`config.mk`:
```
export PLATFORM = asap7
export DESIGN_NAME = zsy_bcd_scan_counter
export DESIGN_NICKNAME = d
export VERILOG_FILES = /design/src/rtl/zsy_bcd_scan_counter.sv
export SDC_FILE = /design/constraint.sdc
export NUM_CORES = 1
export LEC_CHECK = 0
export ABC_CLOCK_PERIOD_IN_PS = 347
export BUFFER_PORTS_ARGS = -buffer_cell BUFx2_ASAP7_75t_R
export CAP_MARGIN = 15
export CORE_AREA = 3 3 15.4 9.5
export CORNER = BC
export CTS_BUF_LIST = BUFx8_ASAP7_75t_R
export DETAILED_ROUTE_END_ITERATION = 6
export DIE_AREA = 0 0 18.4 12.5
export PLACE_DENSITY = 0.92
export SLEW_MARGIN = 20
export SYNTH_ARGS = -nofsm -noshare
export SYNTH_HDL_FRONTEND = slang
export SYNTH_SLANG_ARGS = --single-unit
```
`constraint.sdc`:
```
# times in ps, capacitances in fF
create_clock -name CP -period 347 [get_ports CP]
set_input_delay 69.4 -clock CP [delete_from_list [all_inputs] [get_ports CP]]
set_output_delay 69.4 -clock CP [all_outputs]
set_load 0.5 [all_outputs]
```
`src/rtl/zsy_bcd_scan_counter.sv`:
```
// DIGITS-wide BCD up/down counter with reload/terminal compare and a multiplexed 7-segment scan driver.
// Optional leading-zero blanking is enabled by defining ZSY_LZB_EN.
module zsy_bcd_scan_counter #(
   parameter int unsigned DIGITS   = 4,
   parameter int unsigned SCAN_DIV = 1000
) (
   input  logic                  CP,
   input  logic                  MR,
   input  logic                  EN,
   input  logic                  UP,
   input  logic [4*DIGITS-1:0]   A,
   input  logic [4*DIGITS-1:0]   B,
   output logic [4*DIGITS-1:0]   Q,
   output logic                  TC,
   output logic [6:0]            Y,
   output logic [DIGITS-1:0]     DIG,
   output logic                  DP
);

   localparam int unsigned IW = (DIGITS > 1) ? $clog2(DIGITS) : 1;
   localparam int unsigned PW = $clog2(SCAN_DIV);
   localparam logic [IW-1:0] IDX_LAST = IW'(DIGITS - 1);
   localparam logic [PW-1:0] PRE_LAST = PW'(SCAN_DIV - 1);

   logic [4*DIGITS-1:0] cnt_q, cnt_d;
   logic                tc_q, tc_d;
   logic [PW-1:0]       pre_q, pre_d;
   logic [IW-1:0]       idx_q, idx_d;
   logic [6:0]          seg_q, seg_d;
   logic [DIGITS-1:0]   dig_q, dig_d;

   logic                carry;
   logic [3:0]          digit;
   logic [3:0]          sel;
`ifdef ZSY_LZB_EN
   logic                upper_zero;
   logic                blank;
`endif

   function automatic logic [6:0] decode(input logic [3:0] d);
      case (d)
         4'd0:    decode = 7'h3F;
         4'd1:    decode = 7'h06;
         4'd2:    decode = 7'h5B;
         4'd3:    decode = 7'h4F;
         4'd4:    decode = 7'h66;
         4'd5:    decode = 7'h6D;
         4'd6:    decode = 7'h7C;
         4'd7:    decode = 7'h07;
         4'd8:    decode = 7'h7F;
         4'd9:    decode = 7'h67;
         default: decode = 7'h00;
      endcase
   endfunction

   // Ripple carry/borrow through the digits; non-BCD digits act like 9 (up) or 0 (down).
   always_comb begin
      cnt_d = cnt_q;
      tc_d  = 1'b0;
      carry = 1'b1;
      digit = '0;
      if (EN) begin
         if (cnt_q == B) begin
            cnt_d = A;
            tc_d  = 1'b1;
         end else begin
            for (int unsigned i = 0; i < DIGITS; i++) begin
               digit = cnt_q[4*i +: 4];
               if (carry) begin
                  if (UP) begin
                     if (digit >= 4'd9) begin
                        cnt_d[4*i +: 4] = 4'd0;
                     end else begin
                        cnt_d[4*i +: 4] = digit + 4'd1;
                        carry           = 1'b0;
                     end
                  end else begin
                     if (digit == 4'd0 || digit > 4'd9) begin
                        cnt_d[4*i +: 4] = 4'd9;
                     end else begin
                        cnt_d[4*i +: 4] = digit - 4'd1;
                        carry           = 1'b0;
                     end
                  end
               end
            end
         end
      end
   end

   always_comb begin
      pre_d = pre_q + 1'b1;
      idx_d = idx_q;
      if (pre_q == PRE_LAST) begin
         pre_d = '0;
         idx_d = (idx_q == IDX_LAST) ? '0 : idx_q + 1'b1;
      end
   end

   always_comb begin
      sel   = '0;
      dig_d = '1;
`ifdef ZSY_LZB_EN
      upper_zero = 1'b1;
      blank      = 1'b0;
`endif
      // Walk from the top digit down so the all-higher-zero flag is available per position.
      for (int unsigned k = 0; k < DIGITS; k++) begin
`ifdef ZSY_LZB_EN
         upper_zero = upper_zero && (cnt_q[4*(DIGITS-1-k) +: 4] == 4'd0);
`endif
         if (IW'(DIGITS - 1 - k) == idx_q) begin
            sel = cnt_q[4*(DIGITS-1-k) +: 4];
`ifdef ZSY_LZB_EN
            blank = upper_zero && (k != DIGITS - 1);
`endif
         end
         dig_d[k] = (IW'(k) != idx_q);
      end
`ifdef ZSY_LZB_EN
      seg_d = blank ? 7'h00 : decode(sel);
`else
      seg_d = decode(sel);
`endif
   end

   always_ff @(posedge CP or posedge MR) begin
      if (MR) begin
         cnt_q <= '0;
         tc_q  <= 1'b0;
         pre_q <= '0;
         idx_q <= '0;
         seg_q <= '0;
         dig_q <= '1;
      end else begin
         cnt_q <= cnt_d;
         tc_q  <= tc_d;
         pre_q <= pre_d;
         idx_q <= idx_d;
         seg_q <= seg_d;
         dig_q <= dig_d;
      end
   end

   assign Q   = cnt_q;
   assign TC  = tc_q;
   assign Y   = seg_q;
   assign DIG = dig_q;
   assign DP  = 1'b1;

endmodule

```
==> impl_metrics.tcl, run 1 <==
set metrics [dict create \
    synth_seq_cells 40 \
    path_buf_inv 0 \
    peakVddDrop_uv 7050 \
    grt_usage 0.0601 \
    vias 3721 \
    hp-class "reg -> reg" \
    htree_levels 2 \
    synth_warnings 1 \
    critPathTopFamily "simple AND/OR/NAND/NOR gates" \
    synthSimpleGateAreaFrac 0.243 \
    clkPwrFrac 0.115 \
    diodes 0 \
    port_buffers 63 \
    power.switching_mw 0.473 \
    cp_max_fo 11 \
    synthXorXnorAreaFrac 0.0982 \
    setup_viol 0 \
    synth_compound_area_frac 0.240 \
    fin_crit_sh 0.777 \
    worst-r2r-cell-count 6 \
    drt-m2-wl_um 395 \
    ios 65 \
    cp.required_ps 371 \
    critical_path_class "reg -> reg" \
    synth_area_per_cell_um2 0.130 \
    relSlewSlack 0.542 \
    cts_hold_buf 0 \
    cp.depth 6 \
    fin_tns_setup_ps 0 \
    cap_violations 0 \
    synth.distinct_cells 36 \
    syn-instance-count 366 \
    crit_path_cell_trace "XNOR2x2 > OR4x1 > OR4x2 > OA211x2 > AOI21x1 > OA22x2" \
    hold_viol 0 \
    fin_skew_ps 2.10 \
    max_stage_delay_ps 71 \
    outcome "finished, final reports clean" \
    overflow 0 \
    cts_buffer_depth 2 \
    top_layer_used "M5" \
    cts_buffers 5 \
    cts_setup_buffers 0 \
    die_area_um2 230 \
    wl_per_cell_um 2.33 \
    synth_comb_area_leader "simple AND/OR/NAND/NOR gates" \
    grt_max_degree 23 \
    cp.arrival_ps 294 \
    die_h_um 12.5 \
    vias_per_cell 7.44 \
    wl_mm 1.16 \
    route.m3.wl_um 475 \
    tightest_slew_ps 147 \
    fillerInstances 410 \
    nets 489 \
    p_int_mw 0.662 \
    start_kind "register" \
    areaGrowthSynthToFinish_pct 13.6 \
    rsz0062_at_grt "no" \
    cts_root_buffer "BUFx8" \
    combinationalPowerShare 0.596 \
    cellPowerDensity_nw_per_um2 21000 \
    cts_resized 0 \
    fmax_mhz 3710 \
    total_power_mw 1.13 \
    gp_congestion 0.563 \
    cts_tree "built" \
    finalMaxSlewViolations 0 \
    holdPathStages 0 \
    dieWidth_um 18.4 \
    clk_pin_slew_worst_paths_ps 13 \
    wl_m4_um 218 \
    sequentialPowerShare 0.289 \
    cp-end-kind "register" \
    grt_pass1_vias 3252 \
    std_cell_rows 23 \
    clock-sinks 40 \
    switching_share 0.417 \
    synth-seq-area-share 0.319 \
    utilization 0.703 \
    clkLatencyLatePin_ps 37 \
    first_iter_violations 150 \
    power_leakage_nw 29.6 \
    netlist_area_um2 47.5 \
    ant_nets 0 \
    initial_utilization 0.619 \
    coreArea_um2 76.8 \
    drive_gt1_frac 0.337 \
    dr.pass1.iters 4 \
    slowest_stage "DFFASRHQNx1" \
    fin_crit_ps 270 \
    drc 0 \
    grt_pass1_wl_mm 1.77 \
    synthAdderAreaFrac 0 \
    hpwl_um 946 \
]
## power groups by stage
stage | Clock, mW | Sequential (mW) | Combinational, mW
after floorplan | 0 | 0.247 | 0.676
after global placement | 0 | 0.327 | 0.663
after detailed placement | 0 | 0.329 | 0.675
after CTS | 0.130 | 0.326 | 0.676
after global routing | 0.136 | 0.332 | 0.706
final | 0.131 | 0.328 | 0.676
## cell families after synthesis
family,after synthesis
flip-flops,40
AO/OA/AOI/OAI,100
buffers and inverters,70
other,1
XOR/XNOR,28
AND/OR/NAND/NOR,127
## stage by stage
stage | setup WS [ps] | hold slack (ps) | cells | instance area, um2
final | 77.4 | 40.8 | 500 | 54.0
after global routing | 73.5 | 42.2 | 500 | 54.0
after CTS | 81.0 | 40.8 | 500 | 54.0
after detailed placement | 74.6 | 43.1 | 492 | 52.9
after global placement | 78.3 | 42.3 | 492 | 52.9
after floorplan | 97.1 | 40.4 | 406 | 49.3
## flip-flops by register name, summed over array words and instances, names as in the netlist
signal / cells
DIG: 4
pre_q: 10
TC: 1
Q: 16
idx_q: 2
Y: 7
## cell type report
type                            count  area [um2]  share of cell area
Multi-Input combinational cell    255        27.6               0.512
Sequential cell                    40        15.2               0.281
Timing Repair Buffer               70        5.21              0.0965
Tie cell                           41        1.79              0.0332
Inverter                           40        1.76              0.0327
Tap cell                           46        1.34              0.0249
Clock buffer                        5       0.875              0.0162
Clock inverter                      3       0.175             0.00324
## worst paths after layout
| check | start | to | slack [ps] |
|---|---|---|---|
| max in group asynchronous | MR | Q[0] | 213 |
| min reg2reg | pre_q[0] | pre_q[0] | 41 |
| max | Q[12] | Q[8] | 77 |
| min in group asynchronous | MR | pre_q[0] | 66 |
| max reg2reg | Q[12] | Q[8] | 77 |
| min | pre_q[0] | pre_q[0] | 41 |
## layout by cell type, fill, tap and decap left out, types with 13 or more instances in the layout
master       count
OA21x2          13
DFFASRHQNx1     40
AND3x1          23
BUFx2           63
NOR2x1          17
OR3x1           18
TIEHIx1         41
NAND2x1         27
AO21x1          30
INVx1           40
OA211x2         15
## cell usage after synthesis
master       instances  share of area
INVx1               39          0.036
TIEHIx1              1        0.00092
OA211x2             15          0.037
OAI22x1              3         0.0092
AOI21x1              7          0.017
XNOR2x2              9          0.030
NOR2x1              17          0.031
OR3x1               18          0.033
BUFx3                3         0.0055
NOR3x1               1         0.0034
BUFx6f               6          0.018
AO22x1               4          0.011
OAI21x1             12          0.029
OA21x2              13          0.028
AND2x2              10          0.018
BUFx2               16          0.025
OA31x2               2         0.0092
NOR2x2               1         0.0031
OR4x1                8          0.017
XNOR2x1             12          0.044
AO21x1              30          0.055
AND4x1               9          0.019
BUFx4f               5          0.012
AO221x1              6          0.018
OR4x2                2         0.0049
OA22x2               4          0.012
AND3x1              23          0.042
OR3x2                1         0.0021
NAND2x1             27          0.050
OA33x2               1         0.0031
AOI221x1             1         0.0043
AOI22x1              2         0.0061
XOR2x2               7          0.024
OR2x2               10          0.018
INVx2                1         0.0012
DFFASRHQNx1         40           0.32
## metal layers
layer  GRT usage  vias up
M1             -     1367
M2         0.141     1911
M3         0.100      401
M4        0.0277       42
M5        0.0260        0
M6             0        0
M7             0        -
Power figures use the tool's default switching activity.
==> inputs of run 2 (changes only) <==
- ABC_AREA: not set -> 1
- ABC_CLOCK_PERIOD_IN_PS: 347 -> 260
- CORE_AREA: 3 3 15.4 9.5 -> 3 3 17.3 10.4
- DIE_AREA: 0 0 18.4 12.5 -> 0 0 20.3 13.4
- PLACE_DENSITY: 0.92 -> 0.87
- clock period: 347 -> 260 ps (I/O delays scaled with it)
==> impl_metrics.tcl, run 2 <==
set metrics [dict create \
    critPathTopFamily "simple AND/OR/NAND/NOR gates" \
    power_leakage_nw 39.2 \
    route.m3.wl_um 590 \
    drive_gt1_frac 0.300 \
    setup_viol 0 \
    tightest_slew_ps 124 \
    start_kind "register" \
    fmax_mhz 4390 \
    synth_area_leader_cell "DFFASRHQNx1" \
    grt_max_degree 19 \
    wl_per_cell_um 1.96 \
    cts_root_buffer "BUFx8" \
    clk_pin_slew_worst_paths_ps 12 \
    hp-start "A[2]" \
    fin_crit_ps 228 \
    final_cell_area_um2 67.1 \
    p_int_mw 0.944 \
    sequentialPowerShare 0.221 \
    combinationalPowerShare 0.682 \
    worst-r2r-cell-count 8 \
    diodes 0 \
    hold_ws_ps 27.8 \
    gp_congestion 0.596 \
    synthDominantCellAreaShare 0.253 \
    multi_input_area_um2 38.6 \
    cts_tree "built" \
    synth_warnings 1 \
    overflow 0 \
    relSlewSlack 0.613 \
    nets 619 \
    layout_common_cells "NAND2x1 (106), BUFx2 (63), INVx1 (58), NOR2x1 (46)" \
    hold_path_end "Q[2]" \
    initial_utilization 0.599 \
    synth.distinct_cells 32 \
    coreArea_um2 100 \
    fin_tns_setup_ps 0 \
    path_buf_inv 0 \
    wl_mm 1.24 \
    areaGrowthSynthToFinish_pct 12.0 \
    holdPathStages 3 \
    grt_usage 0.0557 \
    cts_hold_buf 0 \
    synth_area_per_cell_um2 0.124 \
    port_buffers 63 \
    placed_area_um2 66.1 \
    synth_seq_cells 40 \
    vias_per_cell 6.51 \
    cp-end-kind "register" \
    power.switching_mw 0.873 \
    fin_crit_sh 0.876 \
    synth_common_cells "NAND2x1 (106), INVx1 (58), NOR2x1 (46)" \
    synth_most_common_cell "NAND2x1" \
    synthFlopType "DFFASRHQNx1" \
    std_cell_rows 26 \
    reg2reg_from "Q[2]" \
    layout_commonest_cell "NAND2x1" \
    grt_pass1_vias 3805 \
    slowest_stage "DFFASRHQNx1" \
    clkLatencyLatePin_ps 37 \
    cts_resized 0 \
    crit_path_cell_trace "XOR2x2 > NAND2x1 > NOR2x1 > NAND2x2 > NOR2x2 > AOI21x1 > NAND2x1 > OAI21x1" \
    outcome "finished, final reports clean" \
    die_area_um2 272 \
    hp-class "in -> reg" \
    ant_nets 0 \
    fillerInstances 541 \
    switching_share 0.480 \
    rsz0062_at_grt "no" \
    dieWidth_um 20.3 \
    grt_pass1_wl_mm 1.96 \
    hpwl_mm 1.05 \
    peakVddDrop_uv 5720 \
    drt-m2-wl_um 429 \
    clkPwrFrac 0.096 \
    max_stage_delay_ps 66 \
    cts_buffers 5 \
    first_iter_violations 57 \
    syn-instance-count 485 \
    die_h_um 13.4 \
    seqCellArea_um2 15.2 \
    cap_violations 0 \
    r2r_slack_ps 32 \
    synth_top_cells_by_area "DFFASRHQNx1 (25%), NAND2x1 (15%), OAI21x1 (8.0%)" \
    vias 4134 \
    r2r-end "Q[6]" \
    ios 65 \
    cts_setup_buffers 0 \
    htree_levels 2 \
    cellPowerDensity_nw_per_um2 27100 \
    cp.required_ps 282 \
    total_power_mw 1.82 \
    clock-sinks 40 \
    cp_max_fo 7 \
    async_flop_share 1.00 \
    cts_buffer_depth 2 \
    largest_reg_flops 16 \
    synth-seq-area-share 0.253 \
    drc 0 \
    netlist_area_um2 59.9 \
    hold_viol 0 \
    cp.arrival_ps 250 \
    cpMostUsedCell "NAND2x1" \
    fin_skew_ps 2.12 \
    wl_m4_um 143 \
    finalMaxSlewViolations 0 \
    dr.pass1.iters 4 \
    critical_path_class "reg -> reg" \
]
==> run 2: changes by cell type in the layout (fill, tap and decap cells not counted), sizes merged, moves of 7 or more <==
cell and delta:
OR2 -7, NAND2 +87, NOR2 +31, AND4 -8, XOR2 +22, OR3 -19
OR4 -9, OAI21 +29, OA211 -15, AO21 -19, AOI21 +15, INV +30
AND3 -12, NAND3 +21
==> run 2: worst max path at each step <==
stage / start / endpoint / slack, ps / cells past startpoint
floorplan: Q[2] / Q[4] / 59 / 9
global placement: UP / Q[8] / 30 / 9
detailed placement: UP / Q[10] / 29 / 9
CTS: Q[5] / Q[10] / 35 / 9
global route: Q[6] / Q[10] / 26 / 9
finish: Q[2] / Q[6] / 32 / 8
==> run 2: through the flow <==
step / setup slack (ps) / cells / util
after floorplan: 59.5 / 525 / -
after global placement: 29.9 / 628 / 0.661
after detailed placement: 29.0 / 628 / 0.661
after CTS: 35.1 / 635 / 0.671
after global routing: 26.3 / 635 / 0.671
final: 32.2 / 635 / 0.671
==> run 2: per-layer routing <==
metal	global-route usage	up-vias	part of all wire
M7	0	-	0
M6	0	0	0
M5	0.0217	0	0.065
M4	0.0170	60	0.11
M3	0.111	262	0.47
M2	0.120	2171	0.34
M1	-	1641	-
==> run 2: power groups by stage <==
stage / Clock [mW] / Combinational (mW) / Sequential [mW]
2_1_floorplan: 0 / 1.22 / 0.313
3_3_place_gp: 0 / 1.23 / 0.405
3_5_place_dp: 0 / 1.24 / 0.406
4_1_cts: 0.177 / 1.25 / 0.402
5_1_grt: 0.183 / 1.30 / 0.408
6_report: 0.175 / 1.24 / 0.402
==> run 2: worst register-to-register path: stages (launching register included) <==
cell	delay, ps
DFFASRHQNx1	66
XOR2x2	36
NAND2x1	12
NOR2x1	12
NAND2x2	14
NOR2x2	14
AOI21x1	34
NAND2x1	18
OAI21x1	8
==> run 2: logic make-up (layout without fill, tap and decap cells) <==
family / after synthesis / after routing / share of synthesized area
other: 1 / 41 / 0.000730
AO/OA/AOI/OAI: 90 / 90 / 0.171
XOR/XNOR: 44 / 44 / 0.119
buffers and inverters: 95 / 153 / 0.102
flip-flops: 40 / 40 / 0.253
AND/OR/NAND/NOR: 215 / 215 / 0.354
==> run 2: final cells by class <==
type                    count  area share
well taps                  52      0.0226
multi-input cells         349       0.575
inverters                  71      0.0510
clock inverters             2     0.00217
clock buffers               5      0.0130
repair buffers             75      0.0841
flip-flops and latches     40       0.226
tie cells                  41      0.0267
==> inputs of run 3 (changes only) <==
- ABC_AREA: 1 -> 0
- CORE_AREA: 3 3 17.3 10.4 -> 3 3 15.8 9.7
- DIE_AREA: 0 0 20.3 13.4 -> 0 0 18.8 12.7
==> impl_metrics.tcl, run 3 (synthesis results as in run 1) <==
set metrics [dict create \
    grt_max_degree 23 \
    rsz0062_at_grt "no" \
    seqCellArea_um2 15.2 \
    cts_setup_buffers 0 \
    drt-m2-wl_um 324 \
    htree_levels 2 \
    cp.required_ps 282 \
    critical_path_class "reg -> reg" \
    cap_violations 0 \
    wl_m4_um 187 \
    coreArea_um2 79.1 \
    route.m3.wl_um 479 \
    drive_gt1_frac 0.360 \
    crit_path_cell_trace "XNOR2x1 > OR4x1 > OR3x2 > NOR3x1 > NOR2x1 > OAI21x1" \
    layout_commonest_cell "BUFx2" \
    utilization 0.702 \
    placed_area_um2 54.5 \
    port_buffers 63 \
    fin_crit_sh 0.910 \
    layout_common_cells "BUFx2 (63), TIEHIx1 (41), DFFASRHQNx1 (40), INVx1 (40), AO21x1 (30)" \
    cts_hold_buf 0 \
    fmax_mhz 4230 \
    cts_buffer_depth 2 \
    hold_viol 0 \
    slowest_stage "DFFASRHQNx1" \
    cp.arrival_ps 259 \
    grt_pass1_wl_mm 1.64 \
    initial_utilization 0.600 \
    dieWidth_um 18.8 \
    overflow 0 \
    wl_per_cell_um 2.07 \
    hp-class "in -> reg" \
    areaGrowthSynthToFinish_pct 16.9 \
    fin_tns_setup_ps 0 \
    cp_max_fo 11 \
    diodes 0 \
    hpwl_um 881 \
    cts_tree "built" \
    cts_buffers 5 \
    cellPowerDensity_nw_per_um2 28000 \
    clkLatencyLatePin_ps 37 \
    vias 3635 \
    die_area_um2 239 \
    fin_crit_ps 237 \
    tightest_slew_ps 132 \
    finalMaxSlewViolations 0 \
    fillerInstances 399 \
    peakVddDrop_uv 10500 \
    clock-sinks 40 \
    drc 0 \
    final_cell_area_um2 55.5 \
    ant_nets 0 \
    outcome "finished, final reports clean" \
    gp_congestion 0.609 \
    multi_input_area_um2 27.6 \
    die_h_um 12.7 \
    cts_resized 0 \
    path_buf_inv 0 \
    setup_viol 0 \
    relSlewSlack 0.588 \
    max_stage_delay_ps 55 \
    cts_root_buffer "BUFx8" \
    grt_pass1_vias 3237 \
    critPathTopFamily "simple AND/OR/NAND/NOR gates" \
    clk_pin_slew_worst_paths_ps 12 \
    fin_skew_ps 2.15 \
    cp-end-kind "register" \
    power_leakage_nw 31.2 \
    std_cell_rows 23 \
    vias_per_cell 7.04 \
    grt_usage 0.0527 \
    ios 65 \
    largest_reg_flops 16 \
    start_kind "register" \
    dr.pass1.iters 6 \
    first_iter_violations 158 \
    nets 505 \
    wl_mm 1.07 \
]
[run 3: final cells by class]
type,instances,area share
tie,41,0.0323
inverter,40,0.0318
sequential,40,0.273
clock buffer,5,0.0158
timing repair buffer,86,0.122
multi-input combinational,255,0.498
clock inverter,3,0.00315
tap,46,0.0242
[run 3: path summary, 6_finish.rpt]
kind	startpoint	depth (start not counted)	slack (ps)	end
worst max-delay path	Q[4]	6	23	Q[10]
worst min-delay path	A[6]	2	31	Q[6]
worst max register to register	Q[4]	6	23	Q[10]
min in group asynchronous	MR	2	46	Y[3]
max in group asynchronous	MR	3	149	Q[8]
worst min register to register	pre_q[0]	0	41	pre_q[0]
[run 3: layer usage]
| layer | share of wire | vias up | GRT usage |
|---|---|---|---|
| M3 | 0.45 | 286 | 0.0951 |
| M2 | 0.30 | 1880 | 0.110 |
| M1 | - | 1401 | - |
| M7 | 0 | - | 0 |
| M5 | 0.072 | 0 | 0.0261 |
| M4 | 0.17 | 68 | 0.0278 |
| M6 | 0 | 0 | 0 |
[run 3: power by group]
group	total, mW	internal [mW]	switching, mW
Clock	0.171	0.0912	0.0800
Combinational	1.03	0.537	0.498
Sequential	0.348	0.298	0.0498
[run 3: stage by stage]
| step | worst slack (ps) | cells | power (mW) | hold slack, ps |
|---|---|---|---|---|
| 2_1_floorplan | 27.5 | 406 | 1.23 | 40.4 |
| 3_3_place_gp | 17.6 | 508 | 1.38 | 43.0 |
| 3_5_place_dp | 16.7 | 508 | 1.39 | 43.7 |
| 4_1_cts | 26.7 | 516 | 1.56 | 29.9 |
| 5_1_grt | 18.7 | 516 | 1.61 | 30.0 |
| 6_report | 23.4 | 516 | 1.55 | 31.2 |
